The PDK used here is ASAP7 with modified .lib files: the timing, capacitance and power values were changed, while the .lef, .gds and wire RC files are unchanged. All results below are for the modified .lib, and differ from what the original PDK gives.

### src/rtl/sid_pkg.sv
// rtl/sid_pkg.sv - SID register map addresses, voice layout and bus FSM types
package sid_pkg;

  localparam logic [4:0] REG_V1_FREQ_LO = 5'h00;
  localparam logic [4:0] REG_V1_FREQ_HI = 5'h01;
  localparam logic [4:0] REG_V1_PW_LO   = 5'h02;
  localparam logic [4:0] REG_V1_PW_HI   = 5'h03;
  localparam logic [4:0] REG_V1_CONTROL = 5'h04;
  localparam logic [4:0] REG_V1_AD      = 5'h05;
  localparam logic [4:0] REG_V1_SR      = 5'h06;
  localparam logic [4:0] REG_FC_LO      = 5'h15;
  localparam logic [4:0] REG_FC_HI      = 5'h16;
  localparam logic [4:0] REG_RES_FILT   = 5'h17;
  localparam logic [4:0] REG_MODE_VOL   = 5'h18;
  localparam logic [4:0] REG_POTX       = 5'h19;
  localparam logic [4:0] REG_POTY       = 5'h1A;
  localparam logic [4:0] REG_OSC3       = 5'h1B;
  localparam logic [4:0] REG_ENV3       = 5'h1C;

  localparam int VOICE_STRIDE = 7;
  localparam int NUM_VOICES   = 3;
  localparam int NUM_FILT     = 4;

  typedef struct packed {
    logic [15:0] freq;
    logic [11:0] pw;
    logic [7:0]  control;
    logic [7:0]  ad;
    logic [7:0]  sr;
  } voice_regs_t;

  localparam logic [1:0] ST_IDLE   = 2'd0;
  localparam logic [1:0] ST_ACCESS = 2'd1;
  localparam logic [1:0] ST_COMMIT = 2'd2;

  typedef enum logic [1:0] {
    IDLE   = ST_IDLE,
    ACCESS = ST_ACCESS,
    COMMIT = ST_COMMIT
  } bus_state_e;

  // Only the low nibble of PW_HI is stored; the pulse width is 12 bits.
  function automatic voice_regs_t voice_write(voice_regs_t r, logic [2:0] off, logic [7:0] d);
    voice_regs_t n;
    n = r;
    case (off)
      3'(REG_V1_FREQ_LO): n.freq[7:0]  = d;
      3'(REG_V1_FREQ_HI): n.freq[15:8] = d;
      3'(REG_V1_PW_LO):   n.pw[7:0]    = d;
      3'(REG_V1_PW_HI):   n.pw[11:8]   = d[3:0];
      3'(REG_V1_CONTROL): n.control    = d;
      3'(REG_V1_AD):      n.ad         = d;
      3'(REG_V1_SR):      n.sr         = d;
      default:            n            = r;
    endcase
    return n;
  endfunction

endpackage

### src/rtl/sid_bus_sync.sv
// rtl/sid_bus_sync.sv - multi-flop synchronizer for the async bus strobes
// valid rises once the chain has been refilled with real pin samples after reset.
module sid_bus_sync #(
  parameter int STAGES = 2,
  parameter int WIDTH  = 3
) (
  input  logic             clk,
  input  logic             rst,
  input  logic [WIDTH-1:0] d,
  output logic [WIDTH-1:0] q,
  output logic             valid
);

  logic [WIDTH-1:0]  chain [STAGES];
  logic [STAGES-1:0] fill;

  always_ff @(posedge clk or negedge rst) begin
    if (!rst) begin
      for (int i = 0; i < STAGES; i++) chain[i] <= '0;
      fill <= '0;
    end else begin
      chain[0] <= d;
      for (int i = 1; i < STAGES; i++) chain[i] <= chain[i-1];
      fill <= {fill[STAGES-2:0], 1'b1};
    end
  end

  assign q     = chain[STAGES-1];
  assign valid = fill[STAGES-1];

endmodule

### src/rtl/sid_bus_regs.sv
// rtl/sid_bus_regs.sv - 6502-bus register front end for the SID voices and filter
// Optional readback decay latch: SID_READBACK_DECAY_EN.
module sid_bus_regs
  import sid_pkg::*;
#(
  parameter int SYNC_STAGES = 2
`ifdef SID_READBACK_DECAY_EN
  , parameter int DECAY_CYCLES = 1000000
`endif
) (
  input  logic                  clk,
  input  logic                  rst,
  input  logic                  phi2,
  input  logic                  cs_n,
  input  logic                  rw,
  input  logic [4:0]            addr,
  input  logic [7:0]            data_in,
  output logic [7:0]            data_out,
  output logic                  data_oe,
  output logic [2:0][15:0]      freq,
  output logic [2:0][11:0]      pw,
  output logic [2:0][7:0]       control,
  output logic [2:0][15:0]      adsr,
  output logic [2:0]            ctrl_wr_stb,
  output logic [3:0][7:0]       filt,
  input  logic [7:0]            osc3,
  input  logic [7:0]            env3,
  input  logic [7:0]            potx,
  input  logic [7:0]            poty
);

  logic [2:0] sync_q;
  logic       sync_valid;
  logic       s_phi2, s_cs_n, s_rw;

  sid_bus_sync #(.STAGES(SYNC_STAGES), .WIDTH(3)) u_sync (
    .clk   (clk),
    .rst   (rst),
    .d     ({phi2, cs_n, rw}),
    .q     (sync_q),
    .valid (sync_valid)
  );

  assign s_phi2 = sync_q[2];
  assign s_cs_n = sync_q[1];
  assign s_rw   = sync_q[0];

  bus_state_e state;
  logic       phi2_q, armed, rw_lat;
  logic [4:0] addr_q;
  logic [7:0] data_q;
  logic       phi2_rise, phi2_fall, commit_wr;

  // armed blocks a phi2 that was already high across reset from looking like a fresh rise.
  assign phi2_rise = armed & s_phi2 & ~phi2_q;
  assign phi2_fall = ~s_phi2 & phi2_q;
  assign commit_wr = (state == COMMIT) & ~rw_lat;

  always_ff @(posedge clk or negedge rst) begin
    if (!rst) begin
      state  <= IDLE;
      phi2_q <= 1'b0;
      armed  <= 1'b0;
      rw_lat <= 1'b0;
      addr_q <= '0;
      data_q <= '0;
    end else begin
      phi2_q <= s_phi2;
      armed  <= armed | (sync_valid & ~s_phi2);
      if (s_phi2) begin
        addr_q <= addr;
        data_q <= data_in;
      end
      if (state == ACCESS) rw_lat <= s_rw;
      case (state)
        IDLE:    if (phi2_rise && !s_cs_n) state <= ACCESS;
        ACCESS:  if (s_cs_n) state <= IDLE;
                 else if (phi2_fall) state <= COMMIT;
        COMMIT:  state <= IDLE;
        default: state <= IDLE;
      endcase
    end
  end

  logic [2:0]      voice_hit;
  logic [2:0][2:0] voice_off;
  logic [4:0]      vdiff [NUM_VOICES];
  logic [4:0]      fdiff;
  logic            filt_hit;
  logic [1:0]      filt_idx;

  // Out-of-range addresses wrap the 5-bit difference past the stride, so one compare suffices.
  always_comb begin
    voice_hit = '0;
    voice_off = '0;
    for (int v = 0; v < NUM_VOICES; v++) begin
      vdiff[v]     = addr_q - 5'(v * VOICE_STRIDE);
      voice_hit[v] = vdiff[v] < 5'(VOICE_STRIDE);
      voice_off[v] = vdiff[v][2:0];
    end
    fdiff    = addr_q - REG_FC_LO;
    filt_hit = fdiff < 5'(NUM_FILT);
    filt_idx = fdiff[1:0];
  end

  voice_regs_t [NUM_VOICES-1:0] voice;

  always_ff @(posedge clk or negedge rst) begin
    if (!rst) begin
      voice       <= '0;
      filt        <= '0;
      ctrl_wr_stb <= '0;
    end else begin
      ctrl_wr_stb <= '0;
      if (commit_wr) begin
        for (int v = 0; v < NUM_VOICES; v++) begin
          if (voice_hit[v]) voice[v] <= voice_write(voice[v], voice_off[v], data_q);
          ctrl_wr_stb[v] <= voice_hit[v] && (voice_off[v] == 3'(REG_V1_CONTROL));
        end
        if (filt_hit) filt[filt_idx] <= data_q;
      end
    end
  end

  always_comb begin
    for (int v = 0; v < NUM_VOICES; v++) begin
      freq[v]    = voice[v].freq;
      pw[v]      = voice[v].pw;
      control[v] = voice[v].control;
      adsr[v]    = {voice[v].ad, voice[v].sr};
    end
  end

  logic [7:0] rb_latch;

`ifdef SID_READBACK_DECAY_EN
  logic [31:0] decay_cnt;

  always_ff @(posedge clk or negedge rst) begin
    if (!rst) begin
      rb_latch  <= '0;
      decay_cnt <= '0;
    end else if (commit_wr) begin
      rb_latch  <= data_q;
      decay_cnt <= 32'(DECAY_CYCLES);
    end else if (decay_cnt != 32'd0) begin
      decay_cnt <= decay_cnt - 32'd1;
      if (decay_cnt == 32'd1) rb_latch <= '0;
    end
  end
`else
  assign rb_latch = 8'h00;
`endif

  logic [7:0] rd_mux;

  always_comb begin
    case (addr_q)
      REG_POTX: rd_mux = potx;
      REG_POTY: rd_mux = poty;
      REG_OSC3: rd_mux = osc3;
      REG_ENV3: rd_mux = env3;
      default:  rd_mux = rb_latch;
    endcase
  end

  always_ff @(posedge clk or negedge rst) begin
    if (!rst) data_out <= '0;
    else if (state == ACCESS && s_rw) data_out <= rd_mux;
  end

  assign data_oe = ((state == ACCESS) && s_rw) || ((state == COMMIT) && rw_lat);

endmodule

### config.mk
export PLATFORM = asap7
export DESIGN_NAME = sid_bus_regs
export DESIGN_NICKNAME = d
export VERILOG_FILES = /design/src/rtl/sid_pkg.sv /design/src/rtl/sid_bus_sync.sv /design/src/rtl/sid_bus_regs.sv
export SDC_FILE = /design/constraint.sdc
export NUM_CORES = 1
export LEC_CHECK = 0
export CORE_MARGIN = 1.2
export CORE_UTILIZATION = 45
export CORNER = TC
export DETAILED_ROUTE_END_ITERATION = 8
export DONT_BUFFER_PORTS = 1
export PLACE_DENSITY = 0.65
export SLEW_MARGIN = 10
export SYNTH_ARGS = -nofsm -noshare
export SYNTH_HDL_FRONTEND = slang
export SYNTH_SLANG_ARGS = --single-unit
export TC_NLDM_LIB_FILES = /design/modified/asap7sc7p5t_AO_RVT_TT_nldm_211120.lib /design/modified/asap7sc7p5t_INVBUF_RVT_TT_nldm_220122.lib /design/modified/asap7sc7p5t_OA_RVT_TT_nldm_211120.lib /design/modified/asap7sc7p5t_SIMPLE_RVT_TT_nldm_211120.lib /design/modified/asap7sc7p5t_SEQ_RVT_TT_nldm_220123.lib
### constraint.sdc
# times in ps, capacitances in fF
create_clock -name clk -period 380 [get_ports clk]
set_input_delay 19 -clock clk [delete_from_list [all_inputs] [get_ports clk]]
set_output_delay 19 -clock clk [all_outputs]
set_load 0.5 [all_outputs]
### asap7_excerpts/config.mk
# Some lines of asap7/config.mk
# A value set with ?= is a default, which the design's own settings replace.
export DONT_USE_CELLS          = *x1p*_ASAP7* *xp*_ASAP7*
export DONT_USE_CELLS          += SDF* ICG*
export IO_PLACER_H             ?= M4
export IO_PLACER_V             ?= M5
export MIN_ROUTING_LAYER       ?= M2
export MIN_CLK_ROUTING_LAYER   ?= M4
export MAX_ROUTING_LAYER       ?= M7
### asap7_excerpts/tech.lef
# Some lines of asap7/lef/asap7_tech_1x_201209.lef
LAYER M1
  TYPE ROUTING ;
  DIRECTION VERTICAL ;
  PITCH 0.036 ;
  WIDTH 0.018 ;
END M1
LAYER M2
  TYPE ROUTING ;
  DIRECTION HORIZONTAL ;
  WIDTH 0.018 ;
  PITCH 0.045 0.036 ;
END M2
LAYER M3
  TYPE ROUTING ;
  DIRECTION VERTICAL ;
  PITCH 0.036 ;
  WIDTH 0.018 ;
END M3
LAYER M4
  TYPE ROUTING ;
  DIRECTION HORIZONTAL ;
  PITCH 0.048 ;
  WIDTH 0.024 ;
END M4
LAYER M5
  TYPE ROUTING ;
  DIRECTION VERTICAL ;
  PITCH 0.048 ;
  WIDTH 0.024 ;
END M5
LAYER M6
  TYPE ROUTING ;
  DIRECTION HORIZONTAL ;
  PITCH 0.064 ;
  WIDTH 0.032 ;
END M6
LAYER M7
  TYPE ROUTING ;
  DIRECTION VERTICAL ;
  PITCH 0.064 ;
  WIDTH 0.032 ;
  TYPE ROUTING ;
  DIRECTION VERTICAL ;
END M7
# Some lines of asap7/lef/asap7sc7p5t_28_R_1x_220121a.lef
SITE asap7sc7p5t
  CLASS CORE ;
  SIZE 0.054 BY 0.270 ;
END asap7sc7p5t
### asap7_excerpts/setRC.tcl
# Some lines of asap7/setRC.tcl
# kohm/um and fF/um, for estimates until the routed wires are extracted.
set_layer_rc -layer M2 -resistance 4.62311E-02 -capacitance 1.84542E-01
set_layer_rc -layer M3 -resistance 3.63251E-02 -capacitance 1.53955E-01
set_layer_rc -layer M4 -resistance 2.03083E-02 -capacitance 1.89434E-01
set_layer_rc -layer M5 -resistance 1.93005E-02 -capacitance 1.71593E-01
set_layer_rc -layer M6 -resistance 1.18619E-02 -capacitance 1.76146E-01
set_layer_rc -layer M7 -resistance 1.25311E-02 -capacitance 1.47030E-01
set_wire_rc -signal -resistance 3.23151E-02 -capacitance 1.73323E-01
set_wire_rc -clock -resistance 5.13971E-02 -capacitance 1.44549E-01
### asap7_excerpts/modified/cells.lib
/* Modified .lib (not the original ASAP7 values) */
/* Excerpt of the modified library that the flow read. Cells: for some kinds of gate, the type with
   the most total area after synthesis of run 1. It also covers part of the worst setup path after
   layout of run 1. Delay tables are given for some arcs of that path, cut to the rows and columns
   near its slews and loads. Of an arc's conditions, only those that set its delay on the path are
   kept. The other tables are samples, cut to their first index points. All files have the units and
   conditions of the first. Everything else is left out. */
/* /design/modified/asap7sc7p5t_AO_RVT_TT_nldm_211120.lib (modified) */
library (asap7sc7p5t_AO_RVT_TT_nldm_211120) {
  delay_model : table_lookup;
  capacitive_load_unit (1,ff);
  leakage_power_unit : "1pW";
  time_unit : "1ps";
  voltage_unit : "1V";
  nom_voltage : 0.7;
  lu_table_template (delay_template_7x7_x1) {
    variable_1 : input_net_transition;
    variable_2 : total_output_net_capacitance;
  }
  power_lut_template (power_template_7x7_x1) {
    variable_1 : input_transition_time;
    variable_2 : total_output_net_capacitance;
  }
  cell (AOI21x1_ASAP7_75t_R) {
    area : 0.11664;
    leakage_power () {
      value : 126.959;
    }
    pin (Y) {
      direction : output;
      function : "(!A1 * !B) + (!A2 * !B)";
      max_capacitance : 23.04;
      internal_power () {
        related_pin : "B";
        when : "(!A1 * !A2)";
        rise_power (power_template_7x7_x1) {
          index_1 ("5, 10, 20");
          index_2 ("0.36, 0.72, 1.44");
          values ( \
            "0.233364, 0.236996, 0.241426", \
            "0.228079, 0.232595, 0.236681", \
            "0.227838, 0.227782, 0.2292" \
          );
        }
      }
    }
    pin (A1) {
      direction : input;
      capacitance : 1.47965;
    }
    pin (A2) {
      direction : input;
      capacitance : 1.28117;
    }
    pin (B) {
      direction : input;
      capacitance : 1.50871;
    }
  }
  cell (AOI221x1_ASAP7_75t_R) {
    area : 0.20412;
    pin (Y) {
      direction : output;
      function : "(!A1 * !B1 * !C) + (!A1 * !B2 * !C) + (!A2 * !B1 * !C) + (!A2 * !B2 * !C)";
      max_capacitance : 46.08;
      timing () {
        related_pin : "B1";
        timing_sense : negative_unate;
        timing_type : combinational;
        when : "(A1 * !A2 * B2 * !C)";
        cell_fall (delay_template_7x7_x1) {
          index_1 ("20, 40, 80");
          index_2 ("0.72, 1.44");
          values ( \
            "15.2184, 18.9215", \
            "19.8311, 24.3537", \
            "26.122, 32.2135" \
          );
        }
      }
    }
    pin (A1) {
      direction : input;
      capacitance : 1.17343;
    }
    pin (A2) {
      direction : input;
      capacitance : 1.11116;
    }
    pin (B1) {
      direction : input;
      capacitance : 1.17301;
    }
    pin (B2) {
      direction : input;
      capacitance : 1.11867;
    }
    pin (C) {
      direction : input;
      capacitance : 1.15611;
    }
  }
  cell (AOI22x1_ASAP7_75t_R) {
    area : 0.1458;
    pin (Y) {
      direction : output;
      function : "(!A1 * !B1) + (!A1 * !B2) + (!A2 * !B1) + (!A2 * !B2)";
      max_capacitance : 46.08;
      timing () {
        related_pin : "B1";
        timing_sense : negative_unate;
        timing_type : combinational;
        when : "(!A1 * A2 * B2)";
        cell_rise (delay_template_7x7_x1) {
          index_1 ("5, 10");
          index_2 ("0.72, 1.44");
          values ( \
            "10.7817, 13.2156", \
            "12.0102, 14.454" \
          );
        }
      }
    }
    pin (A1) {
      direction : input;
      capacitance : 1.42476;
    }
    pin (A2) {
      direction : input;
      capacitance : 1.60328;
    }
    pin (B1) {
      direction : input;
      capacitance : 1.30002;
    }
    pin (B2) {
      direction : input;
      capacitance : 1.4914;
    }
  }
}
/* /design/modified/asap7sc7p5t_INVBUF_RVT_TT_nldm_220122.lib (modified) */
library (asap7sc7p5t_INVBUF_RVT_TT_nldm_211120) {
  lu_table_template (delay_template_7x7_x1) {
    variable_1 : input_net_transition;
    variable_2 : total_output_net_capacitance;
  }
  cell (BUFx2_ASAP7_75t_R) {
    area : 0.0729;
    leakage_power () {
      value : 114.598;
    }
    pin (Y) {
      direction : output;
      function : "A";
      max_capacitance : 92.16;
      timing () {
        related_pin : "A";
        timing_sense : positive_unate;
        timing_type : combinational;
        cell_rise (delay_template_7x7_x1) {
          index_1 ("5, 10, 20, 40");
          index_2 ("1.44, 2.88");
          values ( \
            "13.0257, 15.576", \
            "14.393, 16.8897", \
            "16.8779, 19.3914", \
            "20.9981, 23.5904" \
          );
        }
        cell_fall (delay_template_7x7_x1) {
          index_1 ("5, 10, 20, 40, 80");
          index_2 ("1.44, 2.88, 5.76");
          values ( \
            "14.0364, 16.3535, 20.3532", \
            "15.3173, 17.6508, 21.651", \
            "18.1141, 20.3825, 24.3318", \
            "23.0062, 25.4004, 29.4163", \
            "29.7545, 32.334, 36.5566" \
          );
        }
      }
    }
    pin (A) {
      direction : input;
      capacitance : 0.528936;
    }
  }
  cell (INVx1_ASAP7_75t_R) {
    area : 0.04374;
    leakage_power () {
      value : 56.2747;
    }
    pin (Y) {
      direction : output;
      function : "!A";
      max_capacitance : 46.08;
      timing () {
        related_pin : "A";
        timing_sense : negative_unate;
        timing_type : combinational;
        cell_rise (delay_template_7x7_x1) {
          index_1 ("40, 80, 160, 320");
          index_2 ("5.76, 11.52");
          values ( \
            "33.9676, 53.136", \
            "46.1717, 66.2602", \
            "63.5552, 90.185", \
            "87.4242, 124.767" \
          );
        }
      }
    }
    pin (A) {
      direction : input;
      capacitance : 0.824504;
    }
  }
}
/* /design/modified/asap7sc7p5t_OA_RVT_TT_nldm_211120.lib (modified) */
library (asap7sc7p5t_OA_RVT_TT_nldm_211120) {
  lu_table_template (delay_template_7x7_x1) {
    variable_1 : input_net_transition;
    variable_2 : total_output_net_capacitance;
  }
  power_lut_template (power_template_7x7_x1) {
    variable_1 : input_transition_time;
    variable_2 : total_output_net_capacitance;
  }
  cell (OA21x2_ASAP7_75t_R) {
    area : 0.10206;
    leakage_power () {
      value : 222.278;
    }
    pin (Y) {
      direction : output;
      function : "(A1 * B) + (A2 * B)";
      max_capacitance : 92.16;
      timing () {
        related_pin : "A1";
        timing_sense : positive_unate;
        timing_type : combinational;
        cell_rise (delay_template_7x7_x1) {
          index_1 ("5, 10, 20");
          index_2 ("1.44, 2.88");
          values ( \
            "22.0866, 25.9483", \
            "23.6792, 27.5382", \
            "27.1454, 30.9459" \
          );
        }
      }
      internal_power () {
        related_pin : "B";
        when : "(!A1 * A2)";
        rise_power (power_template_7x7_x1) {
          index_1 ("5, 10, 20");
          index_2 ("1.44, 2.88, 5.76");
          values ( \
            "0.151036, 0.158335, 0.16574", \
            "0.147816, 0.154895, 0.162489", \
            "0.144177, 0.147455, 0.155703" \
          );
        }
      }
    }
    pin (A1) {
      direction : input;
      capacitance : 0.693355;
    }
    pin (A2) {
      direction : input;
      capacitance : 0.731114;
    }
    pin (B) {
      direction : input;
      capacitance : 0.715817;
    }
  }
}
/* /design/modified/asap7sc7p5t_SIMPLE_RVT_TT_nldm_211120.lib (modified) */
library (asap7sc7p5t_SIMPLE_RVT_TT_nldm_211120) {
  lu_table_template (delay_template_7x7_x1) {
    variable_1 : input_net_transition;
    variable_2 : total_output_net_capacitance;
  }
  cell (AND3x1_ASAP7_75t_R) {
    area : 0.08748;
    leakage_power () {
      value : 181.368;
    }
    pin (Y) {
      direction : output;
      function : "(A * B * C)";
      max_capacitance : 46.08;
    }
    pin (A) {
      direction : input;
      capacitance : 0.766682;
    }
    pin (B) {
      direction : input;
      capacitance : 0.71892;
    }
    pin (C) {
      direction : input;
      capacitance : 0.717977;
    }
  }
  cell (AND5x2_ASAP7_75t_R) {
    area : 0.2916;
    pin (Y) {
      direction : output;
      function : "(A * B * C * D * E)";
      max_capacitance : 368.64;
      timing () {
        related_pin : "D";
        timing_sense : positive_unate;
        timing_type : combinational;
        cell_rise (delay_template_7x7_x1) {
          index_1 ("20, 40, 80");
          index_2 ("5.76, 11.52");
          values ( \
            "62.8482, 78.4594", \
            "67.0808, 82.7005", \
            "73.4733, 89.3732" \
          );
        }
      }
    }
    pin (A) {
      direction : input;
      capacitance : 1.29664;
    }
    pin (B) {
      direction : input;
      capacitance : 1.23366;
    }
    pin (C) {
      direction : input;
      capacitance : 1.27116;
    }
    pin (D) {
      direction : input;
      capacitance : 1.2319;
    }
    pin (E) {
      direction : input;
      capacitance : 1.21541;
    }
  }
  cell (NAND2x1_ASAP7_75t_R) {
    area : 0.08748;
    leakage_power () {
      value : 144.152;
    }
    pin (Y) {
      direction : output;
      function : "(!A) + (!B)";
      max_capacitance : 46.08;
      timing () {
        related_pin : "A";
        timing_sense : negative_unate;
        timing_type : combinational;
        cell_rise (delay_template_7x7_x1) {
          index_1 ("5, 10");
          index_2 ("0.72, 1.44, 2.88");
          values ( \
            "7.99037, 10.2728, 14.7246", \
            "9.31123, 11.6686, 16.1055" \
          );
        }
      }
    }
    pin (A) {
      direction : input;
      capacitance : 0.881263;
    }
    pin (B) {
      direction : input;
      capacitance : 0.881395;
    }
  }
  cell (NOR2x1_ASAP7_75t_R) {
    area : 0.08748;
    leakage_power () {
      value : 120.632;
    }
    pin (Y) {
      direction : output;
      function : "(!A * !B)";
      max_capacitance : 46.08;
      timing () {
        related_pin : "A";
        timing_sense : negative_unate;
        timing_type : combinational;
        cell_rise (delay_template_7x7_x1) {
          index_1 ("5, 10, 20");
          index_2 ("0.72, 1.44");
          values ( \
            "8.07165, 10.5117", \
            "9.37932, 11.8386", \
            "11.4555, 14.1921" \
          );
        }
      }
    }
    pin (A) {
      direction : input;
      capacitance : 0.89121;
    }
    pin (B) {
      direction : input;
      capacitance : 0.90529;
    }
  }
  cell (OR3x1_ASAP7_75t_R) {
    area : 0.08748;
    leakage_power () {
      value : 121.507;
    }
    pin (Y) {
      direction : output;
      function : "(A) + (B) + (C)";
      max_capacitance : 46.08;
      timing () {
        related_pin : "A";
        timing_sense : positive_unate;
        timing_type : combinational;
        cell_rise (delay_template_7x7_x1) {
          index_1 ("5, 10");
          index_2 ("0.72, 1.44");
          values ( \
            "11.309, 13.9102", \
            "12.7333, 15.3297" \
          );
        }
      }
    }
    pin (A) {
      direction : input;
      capacitance : 0.68615;
    }
    pin (B) {
      direction : input;
      capacitance : 0.641552;
    }
    pin (C) {
      direction : input;
      capacitance : 0.641884;
    }
  }
  cell (TIEHIx1_ASAP7_75t_R) {
    area : 0.04374;
    leakage_power () {
      value : 0.868065;
    }
    pin (H) {
      direction : output;
      function : "1";
    }
  }
}
/* /design/modified/asap7sc7p5t_SEQ_RVT_TT_nldm_220123.lib (modified) */
library (asap7sc7p5t_SEQ_RVT_TT_nldm_220123) {
  lu_table_template (delay_template_7x7) {
    variable_1 : input_net_transition;
    variable_2 : total_output_net_capacitance;
  }
  power_lut_template (passive_power_template_7x1) {
    variable_1 : input_transition_time;
  }
  cell (DFFASRHQNx1_ASAP7_75t_R) {
    area : 0.37908;
    leakage_power () {
      value : 467.459;
    }
    pin (QN) {
      direction : output;
      function : "IQN";
      max_capacitance : 46.08;
      timing () {
        related_pin : "CLK";
        timing_sense : non_unate;
        timing_type : rising_edge;
        cell_fall (delay_template_7x7) {
          index_1 ("10, 20");
          index_2 ("5.76, 11.52, 23.04");
          values ( \
            "86.4932, 109.194, 149.905", \
            "90.0246, 112.727, 153.44" \
          );
        }
      }
    }
    pin (CLK) {
      direction : input;
      capacitance : 0.476786;
      internal_power () {
        when : "(!D * !RESETN * !SETN * !QN)";
        rise_power (passive_power_template_7x1) {
          index_1 ("5, 10");
          values ( \
            "0.285705, 0.282596" \
          );
        }
      }
    }
    pin (D) {
      direction : input;
      capacitance : 0.578529;
    }
    pin (RESETN) {
      direction : input;
      capacitance : 0.761984;
    }
    pin (SETN) {
      direction : input;
      capacitance : 1.11183;
    }
    ff (IQN,IQNN) {
      clear : "!SETN";
      clocked_on : "CLK";
      next_state : "!D";
      preset : "!RESETN";
    }
  }
}
(results with the modified .lib)
### Word level (Yosys, flattened, before mapping)

Index checks and enable logic that the tools add are counted.

| operators by class | value |
|---|---|
| reductions and logical operators | 36 |
| multiplexer cells | 9 |
| equal/unequal tests | 26 |
| magnitude comparators | 6 |
| bitwise logic cells | 9 |
| $add $sub $neg | 3 |

Operators with widths:

| cell | number |
|---|---|
| $reduce_and A3 Y1 | 21 |
| $bwmux W32 | 1 |
| $pmux W8 S4 | 1 |
| $eq A3 B3 Y1 const B | 9 |
| $eq A5 B5 Y1 const B | 4 |
| $lt A5 B3 Y1 const B | 4 |
| $eq A3 B2 Y1 const B | 6 |
| $demux W8 S2 | 1 |
| $eq A3 B1 Y1 const B | 3 |
| $logic_not A3 Y1 | 3 |
| $mux W8 | 1 |
| $logic_and A1 B1 Y1 | 7 |
| $mux W2 | 3 |
| $and A1 B1 Y1 | 5 |
| $sub A5 B3 Y5 const B | 1 |
| $sub A5 B4 Y5 const B | 1 |
| $sub A5 B5 Y5 const B | 1 |
| $pmux W2 S2 | 1 |
| $reduce_and A2 Y1 | 2 |
| $lt A2 B3 Y1 const B | 1 |
| $mux W3 | 1 |
| $ne A3 B2 Y1 const B | 1 |
| $not A1 Y1 | 3 |
| $eq A2 B1 Y1 const B | 1 |
| 7 further kinds | 7 |

| storage, ports and cells | value |
|---|---|
| input bits | 50 |
| word-level logic and storage cells | 125 |
| register bits | 225 |

### Logic depth before layout (Yosys ltp)

Gate-level depths: netlist of run 1.

| depth | value |
|---|---|
| word-level depth | 6 |
| mapped depth | 7 |

### By module

From an unflattened synthesis of run 1, not the netlist that was laid out.

| second synthesis, totals | value |
|---|---|
| cells, all modules | 1044 |
| area, all modules | 157.143 um^2 |

Modules (own cells, without submodules):

| module | cells an instance | area an instance (um^2) | seq. area each (um^2) | times used |
|---|---|---|---|---|
| sid_bus_regs | 1024 | 153.382 | 82.260 | 1 |
| sid_bus_sync | 20 | 3.762 | 3.033 | 1 |

### Worst setup path before layout of run 1

No wires, ideal clock.

| timing path | value |
|---|---|
| path type | reg-to-reg |
| start | reg addr_q[3] |
| end | reg filt[24] in the netlist's numbering |
| setup slack | 102.8 ps |
| clock period less this slack | 277.2 ps |
| cell stages (with the launch flop) | 6 |
| arrival time | 250.4 ps |
| required time | 353.2 ps |
| buffers on the path | 1 |
| cells stage by stage | DFFASRHQNx1 -> INVx1 -> AND3x1 -> BUFx2 -> NAND2x1 -> AOI21x1 |

| on the way | value |
|---|---|
| cells in the longest elaborated chain, start to end | 3 |

RTL lines:

| element | RTL line | source |
|---|---|---|
| start: declaration | sid_bus_regs.sv:50 | `logic [4:0] addr_q;` |
| start signal: assignment | sid_bus_regs.sv:71 | `addr_q <= addr;` |
| $sub A5 B5 Y5 | sid_bus_regs.sv:101 | `fdiff = addr_q - REG_FC_LO;` |
| $lt A5 B3 Y1 | sid_bus_regs.sv:102 | `filt_hit = fdiff < 5'(NUM_FILT);` |
| $reduce_and A2 Y1 (no source line) | -- |  |
| end signal: indexed assignment | sid_bus_regs.sv:120 | `if (filt_hit) filt[filt_idx] <= data_q;` |
| end: declaration | sid_bus_regs.sv:25 | `output logic [3:0][7:0] filt,` |

Every way passes these cells.
A chain may end at the register's enable or synchronous reset.

### Worst setup path after layout of run 1

| timing path | value |
|---|---|
| start | reg addr_q[3] |
| end | reg data_out[1] |

| on the way | value |
|---|---|
| cells in the longest elaborated chain, start to end | 2 |
| elaborated cells on any way between the ends | 5 |
| classes of those cells | eq/ne: 4; mux: 1 |

RTL lines:

| element | RTL line | source |
|---|---|---|
| $eq A5 B5 Y1 | sid_bus_regs.sv:158 | `case (addr_q)` |
| $pmux W8 S4 (*) | sid_bus_regs.sv:158 |  |
| end signal: assignment | sid_bus_regs.sv:169 | `else if (state == ACCESS && s_rw) data_out <= rd_mux;` |
| end: declaration | sid_bus_regs.sv:18 | `output logic [7:0] data_out,` |

Mark *: on every way between the ends. The rest lies on a longest branch, timed or not.

### Use of the excerpt's cells after synthesis of run 1

Instances and area:

| cell | number | area of all instances (um^2) |
|---|---|---|
| DFFASRHQNx1 | 225 | 85.293 |
| OA21x2 | 105 | 10.716 |
| AOI21x1 | 91 | 10.614 |
| INVx1 | 219 | 9.579 |
| AND3x1 | 86 | 7.523 |
| OR3x1 | 48 | 4.199 |
| BUFx2 | 56 | 4.082 |
| NAND2x1 | 24 | 2.100 |
| AND5x2 | 3 | 0.875 |
| NOR2x1 | 4 | 0.350 |
| AOI221x1 | 1 | 0.204 |
| AOI22x1 | 1 | 0.146 |
| TIEHIx1 | 1 | 0.044 |
| other types (20) | 162 | 17.102 |
| all cells | 1026 | 152.828 |

### Worst setup path after layout of run 1, arc by arc

With extracted wires. A load is pins plus wire; the timer also models wire resistance, so a delay can differ from the table's value at that load.

| launch | value |
|---|---|
| path type | reg-to-reg |
| clock arrival at the launching flip-flop | 72.6 ps |

Arc by arc:

| cell | pins | edges | wire delay to the input (ps) | input transition (ps) | load capacitance (fF) | arc delay (ps) | output arrival (ps) |
|---|---|---|---|---|---|---|---|
| DFFASRHQNx1 | CLK to QN | rise to fall | 0.0 | 12.0 | 9.73 | 101.9 | 174.5 |
| INVx1 | A to Y | fall to rise | 1.6 | 91.4 | 7.17 | 53.4 | 229.5 |
| AND5x2 | D to Y | rise to rise | 0.5 | 69.7 | 9.48 | 80.6 | 310.6 |
| AOI221x1 | B1 to Y | rise to fall | 2.7 | 66.2 | 0.62 | 23.2 | 336.5 |
| BUFx2 | A to Y | fall to fall | 0.0 | 30.2 | 0.64 | 19.3 | 355.9 |
| BUFx2 | A to Y | fall to fall | 0.0 | 5.8 | 0.63 | 12.9 | 368.8 |
| BUFx2 | A to Y | fall to fall | 0.0 | 5.2 | 1.42 | 14.0 | 382.9 |
| AOI22x1 | B1 to Y | fall to rise | 0.1 | 7.3 | 0.74 | 11.4 | 394.4 |
| BUFx2 | A to Y | rise to rise | 0.1 | 20.7 | 0.72 | 15.7 | 410.2 |
| BUFx2 | A to Y | rise to rise | 0.1 | 5.9 | 0.72 | 12.0 | 422.3 |

| at the end point | value |
|---|---|
| arrival time | 422.3 ps |
| required time | 432.8 ps |
| setup slack | 10.5 ps |

(results with the modified .lib)
==> flow_summary.ini, run 1 <==
[outcome]
status = finished, final reports clean

[sta]
fmax_mhz = 2710
rsz0062_at_grt = no
finClkSkew_ps = 6.37
whs_ps = 3.93
hold_viol_final = 0
worstMarginPinSlew_ps = 156
final_max_slew_viol_count = 0
setup_viol = 0
slew_headroom = 0.513
setup-tns-final_ps = 0
period_needed_ps = 370
period_share = 0.972

[synthesis]
ys_ff_latch = 225
yosysUniqueCellTypes = 33
synth_top_area_share = 0.558
yosysSeqAreaShare = 0.558
syn_area_um2 = 153
yosys-top-cells-count = DFFASRHQNx1 (225), INVx1 (219), OA21x2 (105), AOI21x1 (91), AND3x1 (86)
synthTopCellsByArea = DFFASRHQNx1 (56%), OA21x2 (7.0%), AOI21x1 (6.9%), INVx1 (6.3%), AND3x1 (4.9%)
netlist_instances = 1026
yosysMostFrequentCell = DFFASRHQNx1
synth_flop_cell = DFFASRHQNx1
avgSynthCellArea_um2 = 0.149
async_flop_share = 1.00
yosys.area.top_type = DFFASRHQNx1
yosys_warnings = 1

[drt]
drt.antenna.violating_nets = 0
num_vias = 11048
avgViaCountPerCell = 7.20
drc = 0
wl_per_cell_um = 2.53
wl_m3_um = 1860
dr.pass1.iters = 4
drt_iter0_drc = 296
m2Wirelength_um = 1350
route.m4.wl_um = 521
wirelength_um = 3880

[pwr]
power_leakage_uw = 0.165
vdd_drop_max_uv = 2150
p_clk_frac = 0.413
power_frac_comb = 0.163
p_seq_frac = 0.424
p_switching_uw = 400
p_per_area_nw_per_um2 = 6650
p_int_uw = 802
netSwitchingFraction = 0.333

[run]
maxCapViolations = 0

[clock_network]
cts_hold_buffers = 139
cts_buffers = 28
cts-root-buf = BUFx4
cts_sinks = 225
cts_tree = built
postCtsSetupBuffers = 0
clk-insertion-delay-late_ps = 74
clockBufferDepth = 3
ctsHtreeMaxLevel = 1
clk_pin_slew_worst_paths_ps = 12

[critical_path]
cp_data_arrival_time_ps = 422
crit_end = data_out[1]
cp_top_family = buffers and inverters
cp.depth = 9
crit_start = addr_q[3]
critPathSlowestCell = DFFASRHQNx1
path_max_fanout = 11
critPathMaxStageDelay_ps = 102
critPathLaunchType = flop
cp_cell_sequence = INVx1, AND5x2, AOI221x1, BUFx2, BUFx2, BUFx2, AOI22x1, BUFx2, BUFx2
r2r_cells = 9
worst_ep_required_time_ps = 433
regToRegEndpoint = data_out[1]
path_buf_inv = 6
regToRegSetupSlack_ps = 10
end_kind = flop
crit_type = flop to flop
rr_startpoint = addr_q[3]
critPathMostFrequentCell = BUFx2

[floorplan]
core_um2 = 332
dieHeight_um = 20.8
die-area_um2 = 434
start_util = 0.460
io_pins = 250
chipWidth_um = 20.8
rows = 67

[final_layout]
drive_above_1_share = 0.269
nFillCells = 1663
diodes = 0
regArea_um2 = 85.3
syn2layout_area_growth_pct = 18.4
fin_area_um2 = 181
multi_input_area_um2 = 52.3
fin_nets = 1434

[global_routing]
grt_usage = 0.105
grt_pass1_vias = 9484
grt_start_max_net_pins = 113
grt_pass1_wl_um = 5710
grt_overflow = 0

[placement]
portBuffers = 0
placed_cell_area_um2 = 164
routabilityCongestion = 0.561
hpwlAfterDp_um = 2560

[hold_path]
hp-class = primary input to flop
## placed cells by master, fill, tap and decap left out, types with 2 or more instances in the layout
cell type	n
TIEHIx1	226
AND3x1	86
DFFASRHQNx1	225
NOR2x1	4
AOI21x1	91
BUFx2	151
OR2x2	9
OA31x2	7
INVx2	3
NAND2x2	5
BUFx4	3
BUFx3	29
OA21x2	105
OR3x1	48
AND2x2	19
INVx1	219
OAI21x1	3
BUFx4f	3
AND5x2	3
AND5x1	3
AO21x1	61
OR5x1	4
BUFx8	28
AND3x4	2
OR4x1	3
AND2x4	4
NAND2x1	24
AO32x1	14
AND4x1	10
AND4x2	2
## per-stage QoR
stage               setup WS (ps)  instances  power, uW  utilization
floorplan                     103       1251        637            -
global placement             56.0       1346        661        0.493
detailed placement           50.8       1346        662        0.493
CTS                          19.6       1531       1200        0.543
global route                 1.14       1534       1240        0.545
finish                       10.5       1534       1200        0.545
## area by class of cell
type                            instances  area share
Tap cell                              134      0.0216
Timing Repair Buffer                  172      0.0752
Sequential cell                       225       0.471
Tie cell                              226      0.0546
Clock buffer                           44      0.0336
Inverter                              221      0.0541
Multi-Input combinational cell        510       0.289
Clock inverter                          2    0.000645
## power by group through the flow
stage / clock [uW] / combinational (uW) / sequential, uW
floorplan: 0 / 124 / 513
global placement: 0 / 144 / 517
detailed placement: 0 / 145 / 517
CTS: 499 / 193 / 509
global route: 523 / 207 / 510
finish: 497 / 196 / 509
## metal layers
metal / GRT usage / share of wire / up-vias
M1: - / - / 3810
M2: 0.248 / 0.35 / 6157
M3: 0.208 / 0.48 / 904
M4: 0.0354 / 0.13 / 177
M5: 0.0218 / 0.039 / 0
M6: 0 / 0 / 0
M7: 0 / 0 / -
## kinds of logic (layout without fill, tap and decap cells)
logic type | Yosys count | count (layout) | share of synthesized area
AO/OA/AOI/OAI | 284 | 284 | 0.201
flip-flops | 225 | 225 | 0.558
AND/OR/NAND/NOR | 226 | 226 | 0.141
other | 1 | 226 | 0.000286
buffers and inverters | 290 | 439 | 0.0997
## flip-flops by register name, indices dropped and copies added, names as in the netlist, 3 cells and up
name,flops
data_q,8
ctrl_wr_stb,3
adsr,48
filt,32
data_out,8
u_sync.q,3
addr_q,5
u_sync.chain,3
control,24
freq,48
pw,36
## worst min-delay path by stage
| stage | depth (start not counted) | slack, ps | start | end |
|---|---|---|---|---|
| floorplan | 0 | -3 | rst | addr_q[0] |
| global placement | 0 | 8 | phi2 | u_sync.chain[5] |
| detailed placement | 0 | 8 | phi2 | u_sync.chain[5] |
| CTS | 5 | 0.2 | potx[1] | data_out[1] |
| global route | 5 | 0.1 | potx[1] | data_out[1] |
| finish | 5 | 4 | potx[1] | data_out[1] |
## tightest hold or removal path: stages
cell and delay, ps:
AND3x1 22, AOI21x1 14, AOI22x1 9, BUFx2 14, BUFx2 13
Note: power is estimated with default switching activity, not from simulation.
==> run 2, diff against run 1 <==
==> constraint.sdc (replaced) <==
# times in ps, capacitances in fF
create_clock -name clk -period 380 [get_ports clk]
set_input_delay 38 -clock clk [delete_from_list [all_inputs] [get_ports clk]]
set_output_delay 38 -clock clk [all_outputs]
set_load 0.5 [all_outputs]
(results with the modified .lib)
==> flow_summary.ini, run 2 (synthesis results as in run 1) <==
[run]
maxCapViolations = 0

[final_layout]
nFillCells = 1658
final_common_cell = TIEHIx1
mostFrequentLayoutCells = TIEHIx1 (226), DFFASRHQNx1 (225), INVx1 (219)
fin_area_um2 = 178
regArea_um2 = 85.3
drive_above_1_share = 0.245
multi_input_area_um2 = 52.3
final_cells = 1491
fin_nets = 1391
diodes = 0
syn2layout_area_growth_pct = 16.5

[global_routing]
grt_start_max_net_pins = 225
grt_overflow = 0
grt_pass1_wl_um = 5570
grt_usage = 0.102
grt_pass1_vias = 9249

[floorplan]
core_um2 = 332
chipWidth_um = 20.8
dieHeight_um = 20.8
die-area_um2 = 434
start_util = 0.460
rows = 67
io_pins = 250

[drt]
avgViaCountPerCell = 7.30
dr.pass1.iters = 4
wirelength_um = 3830
wl_per_cell_um = 2.57
drt.antenna.violating_nets = 0
drt_iter0_drc = 351
drc = 0
num_vias = 10888

[sta]
final_max_slew_viol_count = 0
slew_headroom = 0.465
finClkSkew_ps = 6.16
setup_viol = 0
setup-tns-final_ps = 0
fmax_mhz = 2930
rsz0062_at_grt = no
hold_viol_final = 0
period_needed_ps = 341
worstMarginPinSlew_ps = 171
period_share = 0.897

[hold_path]
hp-class = primary input to asynchronous set/reset pin

[critical_path]
path_max_fanout = 11
critPathSlowestCell = DFFASRHQNx1
critPathMostFrequentCell = BUFx2
worst_ep_required_time_ps = 435
end_kind = flop
critPathLaunchType = flop
cp_data_arrival_time_ps = 396
crit_type = flop to flop
critPathMaxStageDelay_ps = 101
cp_cell_sequence = INVx1, AND5x2, AO32x1, BUFx2, OA31x2, BUFx2
cp_top_family = flip-flops
path_buf_inv = 3

[pwr]
netSwitchingFraction = 0.333
p_per_area_nw_per_um2 = 6680
power_leakage_uw = 0.163
p_switching_uw = 397
p_clk_frac = 0.418
p_int_uw = 793
total_power_uw = 1190
power_frac_comb = 0.154
p_seq_frac = 0.427
vdd_drop_max_uv = 2140

[clock_network]
cts_tree = built
clk_pin_slew_worst_paths_ps = 12
postCtsSetupBuffers = 0
clockBufferDepth = 3
cts_hold_buffers = 86
cts-root-buf = BUFx4
cts_buffers = 28
ctsHtreeMaxLevel = 1
clk-insertion-delay-late_ps = 74
cts_sinks = 225

[placement]
portBuffers = 0
dp.cells = 1346
hpwlAfterDp_um = 2560
routabilityCongestion = 0.561
placed_cell_area_um2 = 164

[outcome]
status = finished, final reports clean
-- run 2: area by class of cell --
type,instances,area share
timing repair buffer,129,0.0603
multi-input combinational,510,0.293
tap,134,0.0219
inverter,221,0.0549
clock inverter,2,0.000655
clock buffer,44,0.0341
sequential,225,0.479
tie,226,0.0555
-- run 2: stage by stage --
| step | hold WS, ps | setup WS [ps] | util |
|---|---|---|---|
| 6_report | 2.30 | 39.2 | 0.536 |
| 3_3_place_gp | 27.2 | 56.0 | 0.493 |
| 4_1_cts | 0.806 | 42.7 | 0.531 |
| 5_1_grt | 0.0134 | 30.8 | 0.536 |
| 3_5_place_dp | 27.2 | 50.8 | 0.493 |
| 2_1_floorplan | 15.8 | 103 | - |
-- run 2: final timing paths --
check / start / end / cells after the start / slack, ps
setup / recovery: addr_q[3] / data_out[5] / 6 / 39
hold / removal: rst / pw[3] / 5 / 2
setup reg to reg: addr_q[3] / data_out[5] / 6 / 39
hold reg to reg: u_sync.chain[3] / u_sync.q[0] / 1 / 44
max in group asynchronous: rst / filt[12] / 6 / 245
min in group clk: poty[3] / data_out[3] / 3 / 4
-- run 2: power by group through the flow --
| stage | combinational, uW | clock [uW] | sequential (uW) |
|---|---|---|---|
| 2_1_floorplan | 124 | 0 | 513 |
| 3_3_place_gp | 144 | 0 | 517 |
| 3_5_place_dp | 145 | 0 | 517 |
| 4_1_cts | 179 | 499 | 509 |
| 5_1_grt | 194 | 523 | 510 |
| 6_report | 184 | 498 | 509 |
-- run 2: worst min-delay path: stages --
cell and delay (ps):
BUFx2 10, BUFx2 11, BUFx2 11, BUFx2 12, BUFx8 23
-- run 2: per-layer routing --
layer,vias to the layer above,track usage,wire (um)
M1,3724,-,-
M2,6092,0.246,1350
M3,901,0.198,1820
M4,171,0.0355,518
M5,0,0.0211,148
M6,0,0,0
M7,-,0,0
==> run 3, diff against run 2 <==
--- a/config.mk
+++ b/config.mk
@@ -10,6 +10,7 @@
 export CORNER = TC
 export DETAILED_ROUTE_END_ITERATION = 8
 export DONT_BUFFER_PORTS = 1
+export MAX_ROUTING_LAYER = M5
 export PLACE_DENSITY = 0.65
 export SLEW_MARGIN = 10
 export SYNTH_ARGS = -nofsm -noshare
(results with the modified .lib)
==> flow_summary.ini, run 3 (synthesis results as in run 1) <==
[sta]
rsz0062_at_grt = no
hold_viol_final = 0
period_needed_ps = 345
setup_ws_ps = 35.0
setup-tns-final_ps = 0
slew_headroom = 0.440
finClkSkew_ps = 5.11
worstMarginPinSlew_ps = 179
fmax_mhz = 2900
period_share = 0.908
final_max_slew_viol_count = 0
whs_ps = 4.33
setup_viol = 0

[critical_path]
crit_type = flop to flop
end_kind = flop
worst_ep_required_time_ps = 429
cp.depth = 6
path_max_fanout = 46
regToRegEndpoint = pw[14]
rr_startpoint = state[1]
critPathSlowestCell = DFFASRHQNx1
crit_start = state[1]
cp_cell_sequence = BUFx3, INVx8, AND4x1, BUFx6f, NAND2x1, AOI21x1
cp_data_arrival_time_ps = 394
critPathLaunchType = flop
path_buf_inv = 3
cp_top_family = simple AND/OR/NAND/NOR gates
critPathMaxStageDelay_ps = 80
crit_end = pw[14]
regToRegSetupSlack_ps = 35
r2r_cells = 6

[clock_network]
ctsHtreeMaxLevel = 1
cts_buffers = 27
cts_sinks = 225
clk_pin_slew_worst_paths_ps = 12
cts-root-buf = BUFx4
clockBufferDepth = 3
cts_tree = built
clk-insertion-delay-late_ps = 73

[drt]
dr.pass1.iters = 4
num_vias = 10768
wl_m3_um = 1790
wl_per_cell_um = 2.54
drc = 0
route.m4.wl_um = 470
wirelength_um = 3800
drt_iter0_drc = 300
avgViaCountPerCell = 7.21
drt.antenna.violating_nets = 0
m2Wirelength_um = 1360

[floorplan]
io_pins = 250
rows = 67
chipWidth_um = 20.8
die-area_um2 = 434
core_um2 = 332
dieHeight_um = 20.8
start_util = 0.460

[global_routing]
grt_usage = 0.132
grt_start_max_net_pins = 224
grt_overflow = 0
grt_pass1_wl_um = 5550
grt_pass1_vias = 9271

[final_layout]
nFillCells = 1697
fin_nets = 1389
diodes = 0
mostFrequentLayoutCells = TIEHIx1 (226), DFFASRHQNx1 (225), INVx1 (219)
final_common_cell = TIEHIx1
syn2layout_area_growth_pct = 16.6
fin_area_um2 = 178
drive_above_1_share = 0.247

[run]
maxCapViolations = 0

[placement]
place_ws_ps = 46.9
hpwlAfterDp_um = 2590
routabilityCongestion = 0.624
portBuffers = 0
placed_cell_area_um2 = 164

[pwr]
p_per_area_nw_per_um2 = 6710
vdd_drop_max_uv = 1970
total_power_uw = 1200
power_leakage_uw = 0.163

[outcome]
status = finished, final reports clean

[hold_path]
hp-class = primary input to flop
-- run 3: cell count changes in the layout (fill, tap and decap cells not counted), sizes merged --
cell,previous run,this run
INV,223,227
BUF,173,172
-- run 3: worst min path at each step --
| stage | from | end | depth (start not counted) |
|---|---|---|---|
| 2_1_floorplan | rst | addr_q[0] | 0 |
| 3_3_place_gp | phi2 | u_sync.chain[5] | 0 |
| 3_5_place_dp | phi2 | u_sync.chain[5] | 0 |
| 4_1_cts | poty[3] | data_out[3] | 3 |
| 5_1_grt | addr[3] | addr_q[3] | 4 |
| 6_report | data_in[0] | data_q[0] | 4 |
-- run 3: tightest hold or removal path: cells and delay by family --
kind,cells,cell delay (ps)
buf+inv,3,37
compound gates,1,15
-- run 3: through the flow --
step | std cells | util
after global placement | 1346 | 0.493
after global routing | 1494 | 0.537
after floorplan | 1251 | -
after CTS | 1481 | 0.532
final | 1494 | 0.537
after detailed placement | 1346 | 0.493
-- run 3: layer usage --
metal / vias up / share of wire / track usage
M6: 0 / 0 / -
M5: 0 / 0.045 / 0.0261
M1: 3725 / - / -
M7: - / 0 / -
M3: 809 / 0.47 / 0.201
M2: 6056 / 0.36 / 0.242
M4: 178 / 0.12 / 0.0304
-- run 3: cell type report --
type | instances | area [um^2] | area share
Clock inverter | 6 | 0.350 | 0.00196
Multi-Input combinational cell | 510 | 52.3 | 0.293
Tap cell | 134 | 3.91 | 0.0219
Timing Repair Buffer | 128 | 10.7 | 0.0601
Inverter | 221 | 9.78 | 0.0549
Clock buffer | 44 | 6.05 | 0.0339
Tie cell | 226 | 9.89 | 0.0555
Sequential cell | 225 | 85.3 | 0.479
-- run 3: what timing repair did --
item | CTS | global route
endpoints found under the hold margin | 249 | 62
setup buffers | 0 | 0
hold buffers | 85 | 11
setup endpoints to repair | 0 | 0
-- run 3: power breakdown --
group	internal, uW	leakage, uW	switching [uW]
clock network	249	0.00683	256
logic	57.3	0.103	127
registers	486	0.0532	21.7
total	792	0.163	404
